### config.mk
export PLATFORM = ihp-sg13g2
export DESIGN_NAME = ccr_ctrl_flat
export DESIGN_NICKNAME = d
export VERILOG_FILES = /design/src/rtl/ccr_pkg.sv /design/src/rtl/ccr_ctrl_if.sv /design/src/rtl/ccr_shadow_stack.sv /design/src/rtl/ccr_ctrl.sv /design/src/flat_wrapper.sv
export SDC_FILE = /design/constraint.sdc
export NUM_CORES = 1
export LEC_CHECK = 0
export BUFFER_PORTS_ARGS = -buffer_cell sg13g2_buf_2
export CORE_AREA = 20 20 83 86
export CTS_CLUSTER_SIZE = 4
export DETAILED_ROUTE_END_ITERATION = 12
export DIE_AREA = 0 0 103 106
export PLACE_DENSITY = 0.81
export SYNTH_ARGS = -nofsm -noshare
export SYNTH_HDL_FRONTEND = slang
export SYNTH_SLANG_ARGS = --single-unit
### constraint.sdc
create_clock -name clk -period 1 [get_ports clk]
set_clock_uncertainty 0.15 [all_clocks]
set_input_delay 0.1 -clock clk [delete_from_list [all_inputs] [get_ports clk]]
set_output_delay 0.1 -clock clk [all_outputs]
set_load 0.05 [all_outputs]
### src/rtl/ccr_pkg.sv
// Condition code register shared definitions: flag bit positions, branch condition
// encodings and the branch condition evaluator used by the controller.
package ccr_pkg;

    localparam int FLAG_Z = 0;
    localparam int FLAG_N = 1;
    localparam int FLAG_C = 2;
    localparam int FLAG_V = 3;

    localparam logic [2:0] BR_ALW = 3'b000;
    localparam logic [2:0] BR_Z   = 3'b001;
    localparam logic [2:0] BR_N   = 3'b010;
    localparam logic [2:0] BR_C   = 3'b011;
    localparam logic [2:0] BR_V   = 3'b100;
    localparam logic [2:0] BR_NZ  = 3'b101;
    localparam logic [2:0] BR_NC  = 3'b110;
    localparam logic [2:0] BR_NEV = 3'b111;

    function automatic logic br_cond_met(input logic [2:0] cond, input logic [3:0] flags);
        logic met;
        met = 1'b0;
        case (cond)
            BR_ALW: met = 1'b1;
            BR_Z:   met = flags[FLAG_Z];
            BR_N:   met = flags[FLAG_N];
            BR_C:   met = flags[FLAG_C];
            BR_V:   met = flags[FLAG_V];
            BR_NZ:  met = !flags[FLAG_Z];
            BR_NC:  met = !flags[FLAG_C];
            default: met = 1'b0;
        endcase
        return met;
    endfunction

endpackage

### src/rtl/ccr_ctrl_if.sv
// Flag update, interrupt save/restore and branch evaluation signals of the CCR controller.
// master drives requests (execute stage / sequencer), slave is the controller.
interface ccr_ctrl_if;
    logic       alu_valid;
    logic [3:0] alu_flags;
    logic [3:0] alu_mask;
    logic       setc;
    logic       clrc;
    logic       int_save;
    logic       rti_restore;
    logic       br_eval;
    logic [2:0] br_cond;
    logic [3:0] ccr;
    logic       br_valid;
    logic       br_taken;
    logic       shadow_empty;
    logic       shadow_full;
    logic       stk_ovf;
    logic       stk_unf;

    modport master (
        output alu_valid, alu_flags, alu_mask, setc, clrc, int_save, rti_restore,
               br_eval, br_cond,
        input  ccr, br_valid, br_taken, shadow_empty, shadow_full, stk_ovf, stk_unf
    );

    modport slave (
        input  alu_valid, alu_flags, alu_mask, setc, clrc, int_save, rti_restore,
               br_eval, br_cond,
        output ccr, br_valid, br_taken, shadow_empty, shadow_full, stk_ovf, stk_unf
    );
endinterface

### src/rtl/ccr_shadow_stack.sv
// LIFO of saved flag contexts with sticky overflow/underflow; pop wins over push.
// Push/pop take effect at the clock edge; pop_data is combinational from the top entry.
module ccr_shadow_stack #(
    parameter int DEPTH = 2,
    parameter int PTR_W = 2
) (
    input  logic       clk,
    input  logic       rst,
    input  logic       push,
    input  logic       pop,
    input  logic [3:0] push_data,
    output logic [3:0] pop_data,
    output logic       empty,
    output logic       full,
    output logic       ovf,
    output logic       unf
);

    // Sized to the full pointer range so every pointer value is a legal index.
    logic [3:0]       mem [0:(1<<PTR_W)-1];
    logic [PTR_W-1:0] sp;
    logic             do_pop;
    logic             do_push;

    assign empty    = (sp == '0);
    assign full     = (sp == PTR_W'(DEPTH));
    assign do_pop   = pop && !empty;
    assign do_push  = push && !full && !do_pop;
    assign pop_data = mem[sp - PTR_W'(1)];

    always_ff @(posedge clk or posedge rst) begin
        if (rst) begin
            sp  <= '0;
            ovf <= 1'b0;
            unf <= 1'b0;
            for (int i = 0; i < (1 << PTR_W); i++) begin
                mem[i] <= 4'b0000;
            end
        end else begin
            if (do_pop) begin
                sp <= sp - PTR_W'(1);
            end else if (do_push) begin
                mem[sp] <= push_data;
                sp      <= sp + PTR_W'(1);
            end
            // A push dropped because a valid pop won the cycle is not an overflow.
            if (push && full && !do_pop) begin
                ovf <= 1'b1;
            end
            if (pop && empty) begin
                unf <= 1'b1;
            end
        end
    end

endmodule

### src/rtl/ccr_ctrl.sv
// Condition code register: masked ALU merge, SETC/CLRC, interrupt shadow stack, branch eval.
// Flags update at each edge; branch result is registered one cycle after br_eval; no backpressure.
module ccr_ctrl
    import ccr_pkg::*;
#(
    parameter int SHADOW_DEPTH = 2,
    parameter int PTR_W        = 2
) (
    input  logic       clk,
    input  logic       rst,
    ccr_ctrl_if.slave  bus
);

    logic [3:0] ccr_q;
    logic [3:0] merged;
    logic [3:0] nxt;
    logic [3:0] pop_data;
    logic       empty;
    logic       br_valid_q;
    logic       br_taken_q;

    always_comb begin
        merged = ccr_q;
        if (bus.alu_valid) begin
            merged = (ccr_q & ~bus.alu_mask) | (bus.alu_flags & bus.alu_mask);
        end
        if (bus.setc) begin
            merged[FLAG_C] = 1'b1;
        end else if (bus.clrc) begin
            merged[FLAG_C] = 1'b0;
        end
    end

    // A restore with nothing saved falls back to the normal merge path.
    assign nxt = (bus.rti_restore && !empty) ? pop_data : merged;

    ccr_shadow_stack #(
        .DEPTH (SHADOW_DEPTH),
        .PTR_W (PTR_W)
    ) u_shadow (
        .clk       (clk),
        .rst       (rst),
        .push      (bus.int_save),
        .pop       (bus.rti_restore),
        .push_data (merged),
        .pop_data  (pop_data),
        .empty     (empty),
        .full      (bus.shadow_full),
        .ovf       (bus.stk_ovf),
        .unf       (bus.stk_unf)
    );

    always_ff @(posedge clk or posedge rst) begin
        if (rst) begin
            ccr_q      <= 4'b0000;
            br_valid_q <= 1'b0;
            br_taken_q <= 1'b0;
        end else begin
            ccr_q      <= nxt;
            br_valid_q <= bus.br_eval;
            if (bus.br_eval) begin
                br_taken_q <= br_cond_met(bus.br_cond, ccr_q);
            end
        end
    end

    assign bus.ccr          = ccr_q;
    assign bus.shadow_empty = empty;
    assign bus.br_valid     = br_valid_q;
    assign bus.br_taken     = br_taken_q;

endmodule

### src/flat_wrapper.sv
// flat-port wrapper written by rule: the top's interface ports become plain ports
module ccr_ctrl_flat import ccr_pkg::*;
#(
    parameter int SHADOW_DEPTH = 2,
    parameter int PTR_W        = 2
)
  (clk, rst, bus_alu_valid, bus_alu_flags, bus_alu_mask, bus_setc, bus_clrc, bus_int_save, bus_rti_restore, bus_br_eval, bus_br_cond, bus_ccr, bus_br_valid, bus_br_taken, bus_shadow_empty, bus_shadow_full, bus_stk_ovf, bus_stk_unf);
  ccr_ctrl_if bus_i ();
  input  logic clk;
  input  logic rst;
  input wire logic [$bits(bus_i.alu_valid)-1:0] bus_alu_valid;
  input wire logic [$bits(bus_i.alu_flags)-1:0] bus_alu_flags;
  input wire logic [$bits(bus_i.alu_mask)-1:0] bus_alu_mask;
  input wire logic [$bits(bus_i.setc)-1:0] bus_setc;
  input wire logic [$bits(bus_i.clrc)-1:0] bus_clrc;
  input wire logic [$bits(bus_i.int_save)-1:0] bus_int_save;
  input wire logic [$bits(bus_i.rti_restore)-1:0] bus_rti_restore;
  input wire logic [$bits(bus_i.br_eval)-1:0] bus_br_eval;
  input wire logic [$bits(bus_i.br_cond)-1:0] bus_br_cond;
  output wire logic [$bits(bus_i.ccr)-1:0] bus_ccr;
  output wire logic [$bits(bus_i.br_valid)-1:0] bus_br_valid;
  output wire logic [$bits(bus_i.br_taken)-1:0] bus_br_taken;
  output wire logic [$bits(bus_i.shadow_empty)-1:0] bus_shadow_empty;
  output wire logic [$bits(bus_i.shadow_full)-1:0] bus_shadow_full;
  output wire logic [$bits(bus_i.stk_ovf)-1:0] bus_stk_ovf;
  output wire logic [$bits(bus_i.stk_unf)-1:0] bus_stk_unf;
  assign bus_i.alu_valid = bus_alu_valid;
  assign bus_i.alu_flags = bus_alu_flags;
  assign bus_i.alu_mask = bus_alu_mask;
  assign bus_i.setc = bus_setc;
  assign bus_i.clrc = bus_clrc;
  assign bus_i.int_save = bus_int_save;
  assign bus_i.rti_restore = bus_rti_restore;
  assign bus_i.br_eval = bus_br_eval;
  assign bus_i.br_cond = bus_br_cond;
  assign bus_ccr = bus_i.ccr;
  assign bus_br_valid = bus_i.br_valid;
  assign bus_br_taken = bus_i.br_taken;
  assign bus_shadow_empty = bus_i.shadow_empty;
  assign bus_shadow_full = bus_i.shadow_full;
  assign bus_stk_ovf = bus_i.stk_ovf;
  assign bus_stk_unf = bus_i.stk_unf;
  ccr_ctrl #(.SHADOW_DEPTH(SHADOW_DEPTH), .PTR_W(PTR_W)) u_core (.clk(clk), .rst(rst), .bus(bus_i));
endmodule
# Word level (Yosys, flattened, before mapping)
# Index checks and enable logic that the tools add are counted.
[op_classes] addsub=2 magnitude_cmp=3 eq_ne=7 mux=13 bitwise_logic=7 n_reduce_logical=16
[ops] operator="2-to-1 mux 4 bit" n=5
[ops] operator="bitwise mux 16 bit" n=1
[ops] operator="== test 3 bit, second input constant" n=3
[ops] operator="bitwise AND 4 bit" n=2
[ops] operator="binary-select mux 4 bit (select 2 bit)" n=1
[ops] operator="demux 4 bit (select 2 bit)" n=1
[ops] operator="logical AND 1 bit" n=7
[ops] operator="case mux 1 bit (7 select lines)" n=1
[ops] operator="== test 3 x 2 -> 1 bit, second input constant" n=2
[ops] operator="greater-or-equal comparator 3 bit, second input constant" n=2
[ops] operator="NOT 2 -> 3 bit" n=2
[ops] operator="logical NOT 1 bit" n=5
[ops] operator="2-to-1 mux 2 bit" n=2
[ops] operator="NOT 4 bit" n=1
[ops] operator="OR 4 bit" n=1
[ops] operator="== test 3 x 1 -> 1 bit, second input constant" n=1
[ops] operator="logical NOT 3 bit" n=1
[ops] operator="less-than comparator 3 x 1 -> 1 bit, second input constant" n=1
[ops] operator="adder 2 x 1 -> 2 bit, second input constant" n=1
[ops] operator="== test 2 bit, second input constant" n=1
[ops] operator="logical NOT 2 bit" n=1
[ops] operator="2-to-1 mux 1 bit" n=2
[ops] operator="AND reduction 2 bit" n=1
[ops] operator="nonzero test 2 bit" n=1
[ops] operator="other kinds (2)" n=2
[word_totals] ff_bits=26 input_bits=19 out_inout_bits=10 word_cells=58

# Logic depth before layout (Yosys ltp)
# Gate-level depths: netlist of run 1.
[logic_depth] depth_word=7 mapped_depth=5 mapped_depth_nobuf=4

# Modules after synthesis
# A second synthesis of run 1 with hierarchy kept.
[hier_totals] hier_cells=103 hier_area_um2=2033.9
[modules_own_cells] mod="ccr_shadow_stack" instances=1 cells_per_inst=67 area_per_inst_um2=1400.7 seq_area_each_um2=783.8
[modules_own_cells] mod="ccr_ctrl" instances=1 cells_per_inst=36 area_per_inst_um2=633.2 seq_area_each_um2=293.9

# Least setup slack after synthesis of run 1
# No wires, ideal clock.
[synth_timing] kind="flip-flop to flip-flop" start="register u_core.u_shadow.sp[1]" end="register u_core.ccr_q[2] (netlist: u_core.bus.ccr[2])" setup_time_ps=117 arrival_time_ps=829 required_ps=733 path_slack_ps=-96 path_stages_with_launch=5 n_path_buf=0 period_less_slack_ps=1096 path_cell_list="dfrbpq_1 > nor2b_2 > a21oi_1 > a22oi_1 > a21o_1"
[synth_between] elab_chain_cells=6 elab_cells_between_ends=9 cone_classes="add/sub: 1; mux: 4; bitwise: 1; reduce/logical: 3"
[synth_lines] item="start: declaration" line="ccr_shadow_stack.sv:21" rtl="logic [PTR_W-1:0] sp;"
[synth_lines] item="start signal: assignment" line="ccr_shadow_stack.sv:41" rtl="sp <= sp - PTR_W'(1);"
[synth_lines] item="start signal: assignment" line="ccr_shadow_stack.sv:44" rtl="sp <= sp + PTR_W'(1);"
[synth_lines] item="subtractor 2 x 1 -> 2 bit" line="ccr_shadow_stack.sv:29" rtl="assign pop_data = mem[sp - PTR_W'(1)];"
[synth_lines] item="NOT 2 -> 3 bit (implied by the code)" line="ccr_shadow_stack.sv:29"
[synth_lines] item="binary-select mux 4 bit (select 2 bit)" line="ccr_shadow_stack.sv:29"
[synth_lines] item="2-to-1 mux 4 bit (implied by the code) (2 in a row)" line="ccr_shadow_stack.sv:29"
[synth_lines] item="2-to-1 mux 4 bit *" line="ccr_ctrl.sv:35" rtl="assign nxt = (bus.rti_restore && !empty) ? pop_data : merged;"
[synth_lines] item="via u_core.nxt[2]" line="ccr_ctrl.sv:16" rtl="logic [3:0] nxt;"
[synth_lines] item="end signal: assignment" line="ccr_ctrl.sv:59" rtl="ccr_q <= nxt;"
[synth_lines] item="end: declaration" line="ccr_ctrl.sv:14" rtl="logic [3:0] ccr_q;"
# The timed path passes the listed nets; every way through them passes the cells marked *. The select of a mux whose other input is x is not followed.
# A chain may end at the register's enable or synchronous reset.

# Worst setup path in the final report of run 1
[layout_timing] start="register u_core.u_shadow.sp[1]" end="register u_core.u_shadow.mem[11] (netlist bit)"
[layout_between] elab_chain_cells=6 elab_cells_between_ends=17 cone_classes="order compare: 2; eq/ne: 1; mux: 3; bitwise: 2; reduce/logical: 9"
[layout_lines] item="NOT 2 -> 3 bit (implied by the code) or logical NOT 2 bit (tied branches)" line="ccr_shadow_stack.sv:43, ccr_shadow_stack.sv:25"
[layout_lines] item="greater-or-equal comparator 3 bit (implied by the code), or another cell as far along" line="ccr_shadow_stack.sv:43" rtl="mem[sp] <= push_data;"
[layout_lines] item="logical AND 1 bit, on equally long branches" line="ccr_shadow_stack.sv:43, ccr_shadow_stack.sv:27"
[layout_lines] item="2-to-1 mux 4 bit (implied by the code) or logical NOT 1 bit (tied branches)" line="ccr_shadow_stack.sv:43, ccr_shadow_stack.sv:28"
[layout_lines] item="demux 4 bit (select 2 bit) or logical AND 1 bit (tied branches)" line="ccr_shadow_stack.sv:43, ccr_shadow_stack.sv:28"
[layout_lines] item="bitwise mux 16 bit or AND reduction 2 bit (tied branches)"
[layout_lines] item="end signal: indexed assignment" line="ccr_shadow_stack.sv:43"
[layout_lines] item="end: declaration" line="ccr_shadow_stack.sv:20" rtl="logic [3:0] mem [0:(1<<PTR_W)-1];"
# Parallel ways exist; a longest one is shown, timed or not.

==> parameters.txt, run 1 <==
Parameter                              Value

Run status
  Outcome    complete, no violations

Global route
  Pin count of the biggest net entering global routing    9
  First-pass GRT wire length    5170 um
  Via count of the first global-routing pass    776
  Total overflow reported by the global router    0
  All-layer global routing usage    4.54%
  Antenna violations before repair    0

Clocking
  Clock latency on the worst-skew pair    190 ps
  Max clock buf depth    2
  H-tree lvl count    2
  Root Buffer Master    buf_2
  Clock-pin slew reported for the worst setup and hold paths after clock tree synthesis    60 ps
  Sinks on the clock net    18
  Total CTS buffers    5
  TritonCTS clock tree    built

Drt
  Number of nets still failing antenna checks after routing    0
  Vias    765
  Vias per std cell    5.50
  Detailed router's first-iteration violation count    62
  Residual DRC    0
  First-pass detailed-route iteration total    4
  Average routed wire per standard cell    24.2 um
  WL final    3370 um

Synthesis
  Register bit total from synthesis    18
  Area share of the largest cell type after synthesis    53.1%
  Cell count after synthesis    88
  Number of synthesis warnings    1
  Leading area contributor after synthesis    dfrbpq_1
  Count of distinct cell types in the synthesized netlist    22
  Post-Syn Area    between 1500 and 2000 um2
  Main area contributors after synthesis    dfrbpq_1 (53%), mux2_1 (13%), nand3_1 (3.8%)
  Syn Nets    ~110
  Syn avg cell area    18.9 um2
  Sequential element share of the synthesized area    53.1%

Floorplanning
  Die ar.    ~11000 um2
  Die Height    106 um
  Effective utilization at floorplan    44.0%
  Total I/O pin count    29
  Die extent in x    103 um
  TAP cells    0
  Number of placement rows    16
  Core Footprint    3770 um2

Finish
  Number of nets in the finished design    157
  Filler cell count    212
  Highest-count cells in the layout ignoring fill and taps    buf_2 (32), dfrbpq_1 (16), buf_1 (13)
  Diodes inserted    0
  Area Overhead vs Synth    28.3%
  Share of cells above drive strength 1    between 20% and 30%
  Most common cell after layout, fill and taps aside    buf_2

Placement
  DP HPWL    2700 um
  Global placer's final weighted congestion    0.553
  IO buf count    28
  Placement Setup Slack    35.5 ps

Worst setup path
  Startpoint-to-endpoint class of the critical path    flip-flop to flip-flop
  Capturing point of the worst reg2reg path    u_core.u_shadow.mem[11]$_DFFE_PP0P_
  Required time of the critical path    920 ps
  Max incr delay on CP    220 ps
  Endpoint type of the worst setup path    flip-flop
  Max FO, Critical Path    6
  Crit path DAT    about 890 ps
  Number of buffer and inverter instances along the worst setup path    1
  Depth of the most critical reg-to-reg path    4
  Type of element launching the critical path    flip-flop
  Kind of cell adding the most delay to the critical path    flip-flops
  Internal reg-to-reg setup slack    30 ps
  Cells along the critical path    buf_1 -> nor2b_2 -> and2_1 -> mux2_1
  Slowest CP cell    dfrbpq_2
  R2r startpoint    u_core.u_shadow.sp[1]$_DFFE_PP0P_

Hold path
  Type of the tightest min-delay check    primary input to flip-flop
  Worst hold path endpoint    u_core.u_shadow.sp[1]$_DFFE_PP0P_
  Worst hold path cell count    3
  Worst hold start    bus_int_save

Power and ir drop
  Leakage power figure    0.114 uW
  Power per cell area    1280 nW/um2
  Post-layout power    2720 uW
  Maximum vdd ir drop    7.04 mV

Timing
  Max_slew headroom    91.9%
  Count of pins over their slew limit    0
  Pins over their fanout limit    0
  Final critical-path required period    969 ps
  Count of final hold-check violations    0
  Slew at the pin with the worst max-slew slack    202 ps
  Highest attainable clock frequency    1.03 GHz
  Fraction of the cycle the final worst path needs    96.9%
  Final WS setup    about 31 ps
  Unrepaired setup endpoints after global routing    true
  Setup-failing EPs final    0

Flow run
  Max-cap violation count    0
==> Yosys cell counts <==
cell type / count
o21ai_1: 6
buf_8: 1
nor3_1: 2
inv_1: 3
nand3b_1: 2
nand2_1: 8
nor2_1: 2
nand2_2: 1
nand3_1: 7
a22oi_1: 1
buf_2: 1
a21o_1: 4
nand2b_1: 4
mux2_1: 12
nor2b_2: 3
and2_1: 4
nor2_2: 1
a21oi_1: 4
dfrbpq_1: 18
nor2b_1: 2
buf_4: 1
a221oi_1: 1
==> logic make-up (layout without fill, tap and decap cells) <==
family / count (synthesis) / count (layout) / share of synthesized area (%)
simple gates: 36 / 36 / 19.9
flops: 18 / 18 / 53.1
compound gates: 16 / 16 / 10.1
mux: 12 / 12 / 13.1
buf+inv: 6 / 57 / 3.83
==> layer usage <==
layer   wire length (um)  vias to the layer above  track usage, %
Metal5                 0                        -               0
Metal3              1660                       13            7.50
Metal2              1650                      333            11.2
Metal4                53                        0               0
Metal1                 -                      419               -
==> tightest hold or removal path: cells and delay by family <==
family / cells / cell delay (ps)
buffers and inverters: 1 / 80
AO/OA/AOI/OAI: 2 / 150
==> flip-flops by register name, indices dropped and copies added, names as in the netlist <==
signal               cells
u_core.bus.br_valid      1
u_core.u_shadow.mem      8
u_core.u_shadow.sp       2
u_core.bus.br_taken      1
u_core.u_shadow.ovf      1
u_core.bus.ccr           4
u_core.u_shadow.unf      1
==> stage by stage <==
step / TNS, ps / instance area (um2) / utilization, % / hold WS [ps] / instances
after floorplan: -239 / 1660 / - / -17.8 / 88
after global placement: 0 / 1930 / 51.2 / 54.3 / 122
after detailed placement: 0 / 1930 / 51.2 / 59.2 / 122
after CTS: 0 / 2080 / 55.0 / 2.71 / 135
after global routing: -71.5 / 2130 / 56.4 / 5.29 / 139
final: 0 / 2130 / 56.4 / 20.2 / 139
==> worst max-delay path by stage <==
stage	start	endpoint	slack [ps]	cells after the start
3_3_place_gp	u_core.u_shadow.sp[0]$_DFFE_PP0P_	u_core.u_shadow.mem[9]$_DFFE_PP0P_	60	3
3_5_place_dp	u_core.u_shadow.sp[0]$_DFFE_PP0P_	u_core.u_shadow.mem[11]$_DFFE_PP0P_	40	3
4_1_cts	u_core.u_shadow.sp[0]$_DFFE_PP0P_	u_core.u_shadow.mem[11]$_DFFE_PP0P_	6	3
2_1_floorplan	u_core.u_shadow.sp[0]$_DFFE_PP0P_	u_core.u_shadow.mem[12]$_DFFE_PP0P_	-50	4
5_1_grt	u_core.u_shadow.sp[1]$_DFFE_PP0P_	u_core.bus.ccr[2]$_DFF_PP0_	-20	5
6_report	u_core.u_shadow.sp[1]$_DFFE_PP0P_	u_core.u_shadow.mem[11]$_DFFE_PP0P_	30	4
==> repair_timing <==
action,CTS,global route
hold buffers,4,2
pin swaps,0,1
setup buffers,2,2
gates resized for setup,1,2
hold endpoints to repair,4,2
setup endpoints to repair,1,11
==> power by group <==
group / switching, uW / total, uW / internal, uW
sequential: 132 / 1500 / 1360
combinational: 540 / 950 / 410
clock: 157 / 274 / 116
total: 829 / 2720 / 1890
==> area by class of cell <==
cell class                      count  area [um2]  area share (%)
Clock buffer                        6        52.6            2.47
Clock inverter                      2        10.9           0.511
Inverter                            3        16.3           0.767
Multi-Input combinational cell     64         720            33.8
Sequential cell                    18         885            41.6
Timing Repair Buffer               46         445            20.9
Note: power is estimated with default switching activity, not from simulation.
==> inputs of run 2 (changes only) <==
- BUFFER_PORTS_ARGS: -buffer_cell sg13g2_buf_2 -> -buffer_cell sg13g2_buf_1
==> run 2 against run 1 <==
  * Power increased by 1.6%
  * Combinational power is 4.9% higher
  * Die area is the same
  * Register-to-register slack about the same
  * Clock power increased by 3%
  * Non-clock buffer count shrank 4
  * Worst hold slack better by 14 ps
  * First-iteration DRC count fell by 26%
  * Flip-flop and latch count is the same
  * Fmax is essentially flat
  * Global-route usage shrank 0.067 points
  * Via count up 2.7%
  * Critical path type unchanged
==> parameters.txt, run 2 (synthesized netlist as in run 1, its figures left out) <==
Parameter                              Value

Floorplanning
  Number of placement rows    16 (unchanged)
  Die ar.    10900 um2 (unchanged)
  TAP cells    0 (unchanged)
  Total I/O pin count    29 (unchanged)
  Effective utilization at floorplan    44.0% (unchanged)
  Core Footprint    3770 um2 (unchanged)
  Die Height    106 um (unchanged)
  Die extent in x    103 um (unchanged)

Worst setup path
  Slowest CP cell    dfrbpq_2 (unchanged)
  Crit path DAT    900 ps (was 890 ps)
  R2r startpoint    u_core.u_shadow.sp[1]$_DFFE_PP0P_ (unchanged)
  Internal reg-to-reg setup slack    30 ps (about the same)
  Kind of cell adding the most delay to the critical path    compound AO/OA/AOI/OAI gates (was flip-flops)
  Required time of the critical path    930 ps (was 920 ps)
  Startpoint-to-endpoint class of the critical path    flip-flop to flip-flop (unchanged)
  Depth of the most critical reg-to-reg path    5 (was 4)
  Capturing point of the worst reg2reg path    u_core.bus.ccr[2]$_DFF_PP0_ (was u_core.u_shadow.mem[11]$_DFFE_PP0P_)
  Start point of the critical path    u_core.u_shadow.sp[1]$_DFFE_PP0P_ (unchanged)
  Max FO, Critical Path    6 (unchanged)
  Cells along the critical path    nor2b_2 -> buf_1 -> a21oi_1 -> a22oi_1 -> a21o_1 (was buf_1 -> nor2b_2 -> and2_1 -> mux2_1)
  Max incr delay on CP    230 ps (was 220 ps)
  Type of element launching the critical path    flip-flop (unchanged)
  Endpoint type of the worst setup path    flip-flop (unchanged)
  Number of buffer and inverter instances along the worst setup path    1 (unchanged)

Clocking
  Sinks on the clock net    18 (unchanged)
  Clock latency on the worst-skew pair    190 ps (about the same)
  Clock-pin slew reported for the worst setup and hold paths after clock tree synthesis    60 ps (about the same)
  H-tree lvl count    2 (unchanged)
  TritonCTS clock tree    built (unchanged)
  Root Buffer Master    buf_2 (unchanged)
  Total CTS buffers    5 (unchanged)
  Max clock buf depth    2 (unchanged)

Global route
  Pin count of the biggest net entering global routing    9 (unchanged)
  Routing usage on Metal3    7.87% (was 7.50%)
  Metal2 Track Usage GR    10.3% (was 11.2%)
  Total overflow reported by the global router    0 (unchanged)
  Antenna violations before repair    0 (unchanged)
  Peak-usage layer in the global routing report    Metal2 (unchanged)
  Via count of the first global-routing pass    831 (was 776)
  First-pass GRT wire length    5220 um (was 5170 um)
  Metal4 routing resource usage after global routing    0% (unchanged)
  All-layer global routing usage    4.47% (was 4.54%)

Power and ir drop
  Leakage power figure    0.119 uW (was 0.114 uW)
  Maximum vdd ir drop    8.30 mV (was 7.04 mV)
  Power per cell area    1350 nW/um2 (was 1280 nW/um2)

Timing
  Fraction of the cycle the final worst path needs    96.8% (was 96.9%)
  Post-route setup TNS    0 ps (unchanged)
  Slew at the pin with the worst max-slew slack    227 ps (was 202 ps)
  Count of pins over their slew limit    0 (unchanged)
  Setup-failing EPs final    0 (unchanged)
  Unrepaired setup endpoints after global routing    true (unchanged)
  Max_slew headroom    91.0% (was 91.9%)
  Highest attainable clock frequency    1.03 GHz (about the same)
  Pins over their fanout limit    0 (unchanged)
  Final critical-path required period    968 ps (was 969 ps)
  Count of final hold-check violations    0 (unchanged)

Finish
  Count of non-filler cells in the finished layout    135 (was 139)
  Number of flip-flops in the largest register    8 (unchanged)
  Diodes inserted    0 (unchanged)
  Sequential cell area    885 um2 (unchanged)
  Largest register by flop count    u_core.u_shadow.mem (unchanged)
  Area Overhead vs Synth    23.4% (was 28.3%)
  Area of the multi-input gates    717 um2 (was 720 um2)
  Highest-count cells in the layout ignoring fill and taps    buf_1 (36), dfrbpq_1 (16), mux2_1 (12) (was buf_2 (32), dfrbpq_1 (16), buf_1 (13))
  Filler cell count    220 (was 212)
  Most common cell after layout, fill and taps aside    buf_1 (was buf_2)
  Number of nets in the finished design    153 (was 157)
  Share of cells above drive strength 1    13.3% (was 29.5%)

Hold path
  Worst hold start    bus_setc (was bus_int_save)
  Type of the tightest min-delay check    primary input to flip-flop (unchanged)
  Worst hold path cell count    4 (was 3)
  Worst hold path endpoint    u_core.bus.ccr[2]$_DFF_PP0_ (was u_core.u_shadow.sp[1]$_DFFE_PP0P_)

Drt
  First-pass detailed-route iteration total    4 (unchanged)
  Average routed wire per standard cell    24.7 um (was 24.2 um)
  Detailed router's first-iteration violation count    46 (was 62)
  Vias per std cell    5.82 (was 5.50)
  Number of nets still failing antenna checks after routing    0 (unchanged)
  Residual DRC    0 (unchanged)
  WL final    3340 um (was 3370 um)
  Vias    786 (was 765)

Run status
  Outcome    complete, no violations (unchanged)

Flow run
  Max-cap violation count    0 (unchanged)

Placement
  DP HPWL    2620 um (was 2700 um)
  IO buf count    28 (unchanged)
  Global placer's final weighted congestion    0.551 (was 0.553)
  Post-placement cell count    120 (was 122)
==> run 2: routing by layer <==
layer | share of wire [%] | wire length, um
Metal2 | 44 | 1480
Metal3 | 52 | 1740
Metal4 | 3.9 | 129
Metal5 | 0 | 0
==> run 2: cell type report <==
cell class | instances | share of cell area, %
Clock inverter | 2 | 0.531
Timing Repair Buffer | 42 | 17.9
Multi-Input combinational cell | 64 | 35.0
Sequential cell | 18 | 43.2
Inverter | 3 | 0.797
Clock buffer | 6 | 2.57
==> run 2: how the worst max path moves through the flow <==
| stage | slack [ps] | to | cells after the start |
|---|---|---|---|
| 2_1_floorplan | -50 | u_core.u_shadow.mem[12]$_DFFE_PP0P_ | 4 |
| 3_3_place_gp | 80 | u_core.u_shadow.mem[10]$_DFFE_PP0P_ | 4 |
| 3_5_place_dp | 40 | u_core.u_shadow.mem[9]$_DFFE_PP0P_ | 3 |
| 4_1_cts | 0.3 | bus_shadow_empty | 3 |
| 5_1_grt | -20 | bus_shadow_full | 2 |
| 6_report | 30 | u_core.bus.ccr[2]$_DFF_PP0_ | 5 |
==> run 2: worst min-delay path, cell delays in order <==
cell and delay [ps]:
buf_1 60, a21oi_1 40, a22oi_1 60, a21o_1 80
==> run 2: power breakdown <==
group	switching, uW	total [uW]	internal (uW)
logic	559	997	438
registers	121	1480	1360
clock network	165	282	117
==> run 2: repair_timing <==
item,4_1_cts,5_1_grt
setup buffers,2,3
gates cloned,0,0
hold buffers,2,0
endpoints found under the hold margin,2,0
pin swaps,0,2
gates resized for setup,4,4
endpoints found under the setup margin,2,10
==> run 2: per-stage QoR <==
stage          setup WS [ps]  total power, uW  util (%)  instance area, um2  hold slack (ps)
2_1_floorplan          -48.4             2170         -                1660            -17.8
3_3_place_gp            76.4             2340      49.7                1870             59.1
3_5_place_dp            44.8             2360      49.7                1870             59.8
4_1_cts                0.269             2700      53.0                2000             26.4
5_1_grt                -16.3             2900      54.3                2050             32.5
6_report                32.0             2760      54.3                2050             34.7
==> inputs of run 3 (changes only) <==
- PLACE_DENSITY: 0.81 -> 0.78
- clock period: 1 -> 1.2 ns (I/O delays scaled with it)
==> run 3 against run 2 <==
  * Register-to-register slack better by 90 ps
  * Clock-buffer cell count decreased by 1
  * Largest cell class unchanged
  * Combinational power fell by 29%
  * Sequential power shrank 16%
  * Worst hold slack worse by 3.1 ps
  * First-iteration DRC count up 2.2%
  * Non-clock buffer count fell by 7
  * Highest routed layer unchanged
  * Via count is 5.0% lower
==> parameters.txt, run 3 (synthesized netlist as in run 1, its figures left out) <==
Parameter                              Value

Run status
  Outcome    complete, no violations (unchanged)

Placement
  IO buf count    28 (unchanged)
  DP HPWL    2560 um (was 2620 um)
  Global placer's final weighted congestion    0.536 (was 0.551)
  Placement Setup Slack    166 ps (was 44.8 ps)
  Area after DPL    1840 um2 (was 1870 um2)

Finish
  Area Overhead vs Synth    16.6% (was 23.4%)
  Number of nets in the finished design    146 (was 153)
  Most common cell after layout, fill and taps aside    buf_1 (unchanged)
  Sequential cell area    882 um2 (was 885 um2)
  Highest-count cells in the layout ignoring fill and taps    buf_1 (32), dfrbpq_1 (18), mux2_1 (12) (was buf_1 (36), dfrbpq_1 (16), mux2_1 (12))
  Share of cells above drive strength 1    9.45% (was 13.3%)
  Filler cell count    218 (was 220)
  Area of the multi-input gates    715 um2 (was 717 um2)
  Diodes inserted    0 (unchanged)
  Cell area after layout    1940 um2 (was 2050 um2)
  Largest register by flop count    u_core.u_shadow.mem (unchanged)
  Number of flip-flops in the largest register    8 (unchanged)

Worst setup path
  Worst setup endpoint    bus_shadow_empty (was u_core.bus.ccr[2]$_DFF_PP0_)
  Slowest CP cell    dfrbpq_1 (was dfrbpq_2)
  Cells along the critical path    nor2_2 -> buf_1 (was nor2b_2 -> buf_1 -> a21oi_1 -> a22oi_1 -> a21o_1)
  Required time of the critical path    930 ps (about the same)
  Number of buffer and inverter instances along the worst setup path    1 (unchanged)
  Max FO, Critical Path    7 (was 6)
  Max incr delay on CP    240 ps (was 230 ps)
  Internal reg-to-reg setup slack    120 ps (was 30 ps)
  R2r startpoint    u_core.u_shadow.sp[1]$_DFFE_PP0P_ (unchanged)
  Crit path DAT    830 ps (was 900 ps)
  Startpoint-to-endpoint class of the critical path    flip-flop to output port (was flip-flop to flip-flop)
  Depth of the most critical reg-to-reg path    5 (unchanged)
  Start point of the critical path    u_core.u_shadow.sp[0]$_DFFE_PP0P_ (was u_core.u_shadow.sp[1]$_DFFE_PP0P_)
  Kind of cell adding the most delay to the critical path    flip-flops (was compound AO/OA/AOI/OAI gates)
  Number of cells on the critical path    2 (was 5)
  Endpoint type of the worst setup path    output port (was flip-flop)
  Capturing point of the worst reg2reg path    u_core.bus.ccr[2]$_DFF_PP0_ (unchanged)
  Type of element launching the critical path    flip-flop (unchanged)

Floorplanning
  Total I/O pin count    29 (unchanged)
  Number of placement rows    16 (unchanged)
  Core Footprint    3770 um2 (unchanged)
  Die extent in x    103 um (unchanged)
  Die ar.    10900 um2 (unchanged)
  Die Height    106 um (unchanged)
  TAP cells    0 (unchanged)
  Effective utilization at floorplan    44.0% (unchanged)

Drt
  Vias per std cell    5.88 (was 5.82)
  Metal2 layer wirelength in the final routing    1420 um (was 1480 um)
  Metal4 WL    44 um (was 129 um)
  WL final    3140 um (was 3340 um)
  Detailed router's first-iteration violation count    47 (was 46)
  First-pass detailed-route iteration total    4 (unchanged)
  Sum of Metal3 wire segment lengths after detailed routing    1680 um (was 1740 um)
  Residual DRC    0 (unchanged)
  Number of nets still failing antenna checks after routing    0 (unchanged)
  Vias    747 (was 786)
  Average routed wire per standard cell    24.7 um (about the same)

Timing
  Max_slew headroom    90.9% (was 91.0%)
  Final critical-path required period    1100 ps
  Final WS setup    101 ps (was 32.0 ps)
  Setup-failing EPs final    0 (unchanged)
  Slew at the pin with the worst max-slew slack    228 ps (was 227 ps)
  Highest attainable clock frequency    0.910 GHz
  Pins over their fanout limit    0 (unchanged)
  Count of final hold-check violations    0 (unchanged)
  Count of pins over their slew limit    0 (unchanged)
  Unrepaired setup endpoints after global routing    false (was true)
  Post-route setup TNS    0 ps (unchanged)
  Fraction of the cycle the final worst path needs    ~92%

Global route
  Metal4 routing resource usage after global routing    0% (unchanged)
  Antenna violations before repair    0 (unchanged)
  Metal2 Track Usage GR    10.1% (was 10.3%)
  Pin count of the biggest net entering global routing    9 (unchanged)
  Via count of the first global-routing pass    776 (was 831)
  Peak-usage layer in the global routing report    Metal2 (unchanged)
  First-pass GRT wire length    4950 um (was 5220 um)
  Routing usage on Metal3    7.60% (was 7.87%)
  All-layer global routing usage    4.33% (was 4.47%)
  Total overflow reported by the global router    0 (unchanged)

Clocking
  Total CTS buffers    5 (unchanged)
  Sinks on the clock net    18 (unchanged)
  TritonCTS clock tree    built (unchanged)
  Clock-pin slew reported for the worst setup and hold paths after clock tree synthesis    60 ps (about the same)
  Clock latency on the worst-skew pair    180 ps (was 190 ps)
  H-tree lvl count    2 (unchanged)
  Max clock buf depth    2 (unchanged)
  Root Buffer Master    buf_2 (unchanged)

Power and ir drop
  Power per cell area    1110 nW/um2 (was 1350 nW/um2)
  Leakage power figure    0.124 uW (was 0.119 uW)
  Maximum vdd ir drop    9.33 mV (was 8.30 mV)

Flow run
  Max-cap violation count    0 (unchanged)

Hold path
  Type of the tightest min-delay check    primary input to flip-flop (unchanged)
## run 3: worst min-delay path by stage
stage                        start                               to  slack (ps)  depth (start not counted)
CTS                 bus_br_cond[0]  u_core.bus.br_taken$_DFFE_PP0P_          40                          3
floorplan              bus_br_eval    u_core.bus.br_valid$_DFF_PP0_           2                          0
global placement       bus_br_eval    u_core.bus.br_valid$_DFF_PP0_          80                          1
detailed placement     bus_br_eval    u_core.bus.br_valid$_DFF_PP0_          80                          1
finish              bus_br_cond[0]  u_core.bus.br_taken$_DFFE_PP0P_          30                          3
global route        bus_br_cond[0]  u_core.bus.br_taken$_DFFE_PP0P_          50                          3
## run 3: per-layer routing
layer	vias to the layer above	share of wire (%)
Metal1	397	-
Metal2	340	45
Metal3	10	53
Metal4	0	1.4
Metal5	-	0
## run 3: worst register-to-register path, stage by stage, from the launching register on
cell      delay, ps
dfrbpq_1        260
nor2b_2         170
buf_1           130
a21oi_1          80
a22oi_1          90
a21o_1           80
## run 3: power by group
group	total [uW]	switching, uW	internal (uW)
Sequential	1250	114	1130
Combinational	704	426	278
Clock	209	121	87.6
Total	2160	661	1500
## run 3: final cells by class
class,instances,area share [%]
Sequential cell,18,45.5
Clock buffer,5,2.34
Inverter,3,0.843
Multi-Input combinational cell,64,36.9
Timing Repair Buffer,35,13.8
Clock inverter,2,0.562
## run 3: stage by stage
step,cells,hold WS (ps),utilization [%],power (uW)
2_1_floorplan,88,2.23,-,1800
5_1_grt,127,46.4,51.3,2270
4_1_cts,124,36.7,50.7,2160
3_3_place_gp,116,80.2,48.8,1930
6_report,127,31.6,51.3,2160
3_5_place_dp,116,83.2,48.8,1950
## run 3: what timing repair did
action | in CTS | in global routing
hold endpoints to repair | 2 | 0
hold buffers | 1 | 0
setup buffers | 0 | 3
gates resized for setup | 1 | 0
setup endpoints to repair | 1 | 1
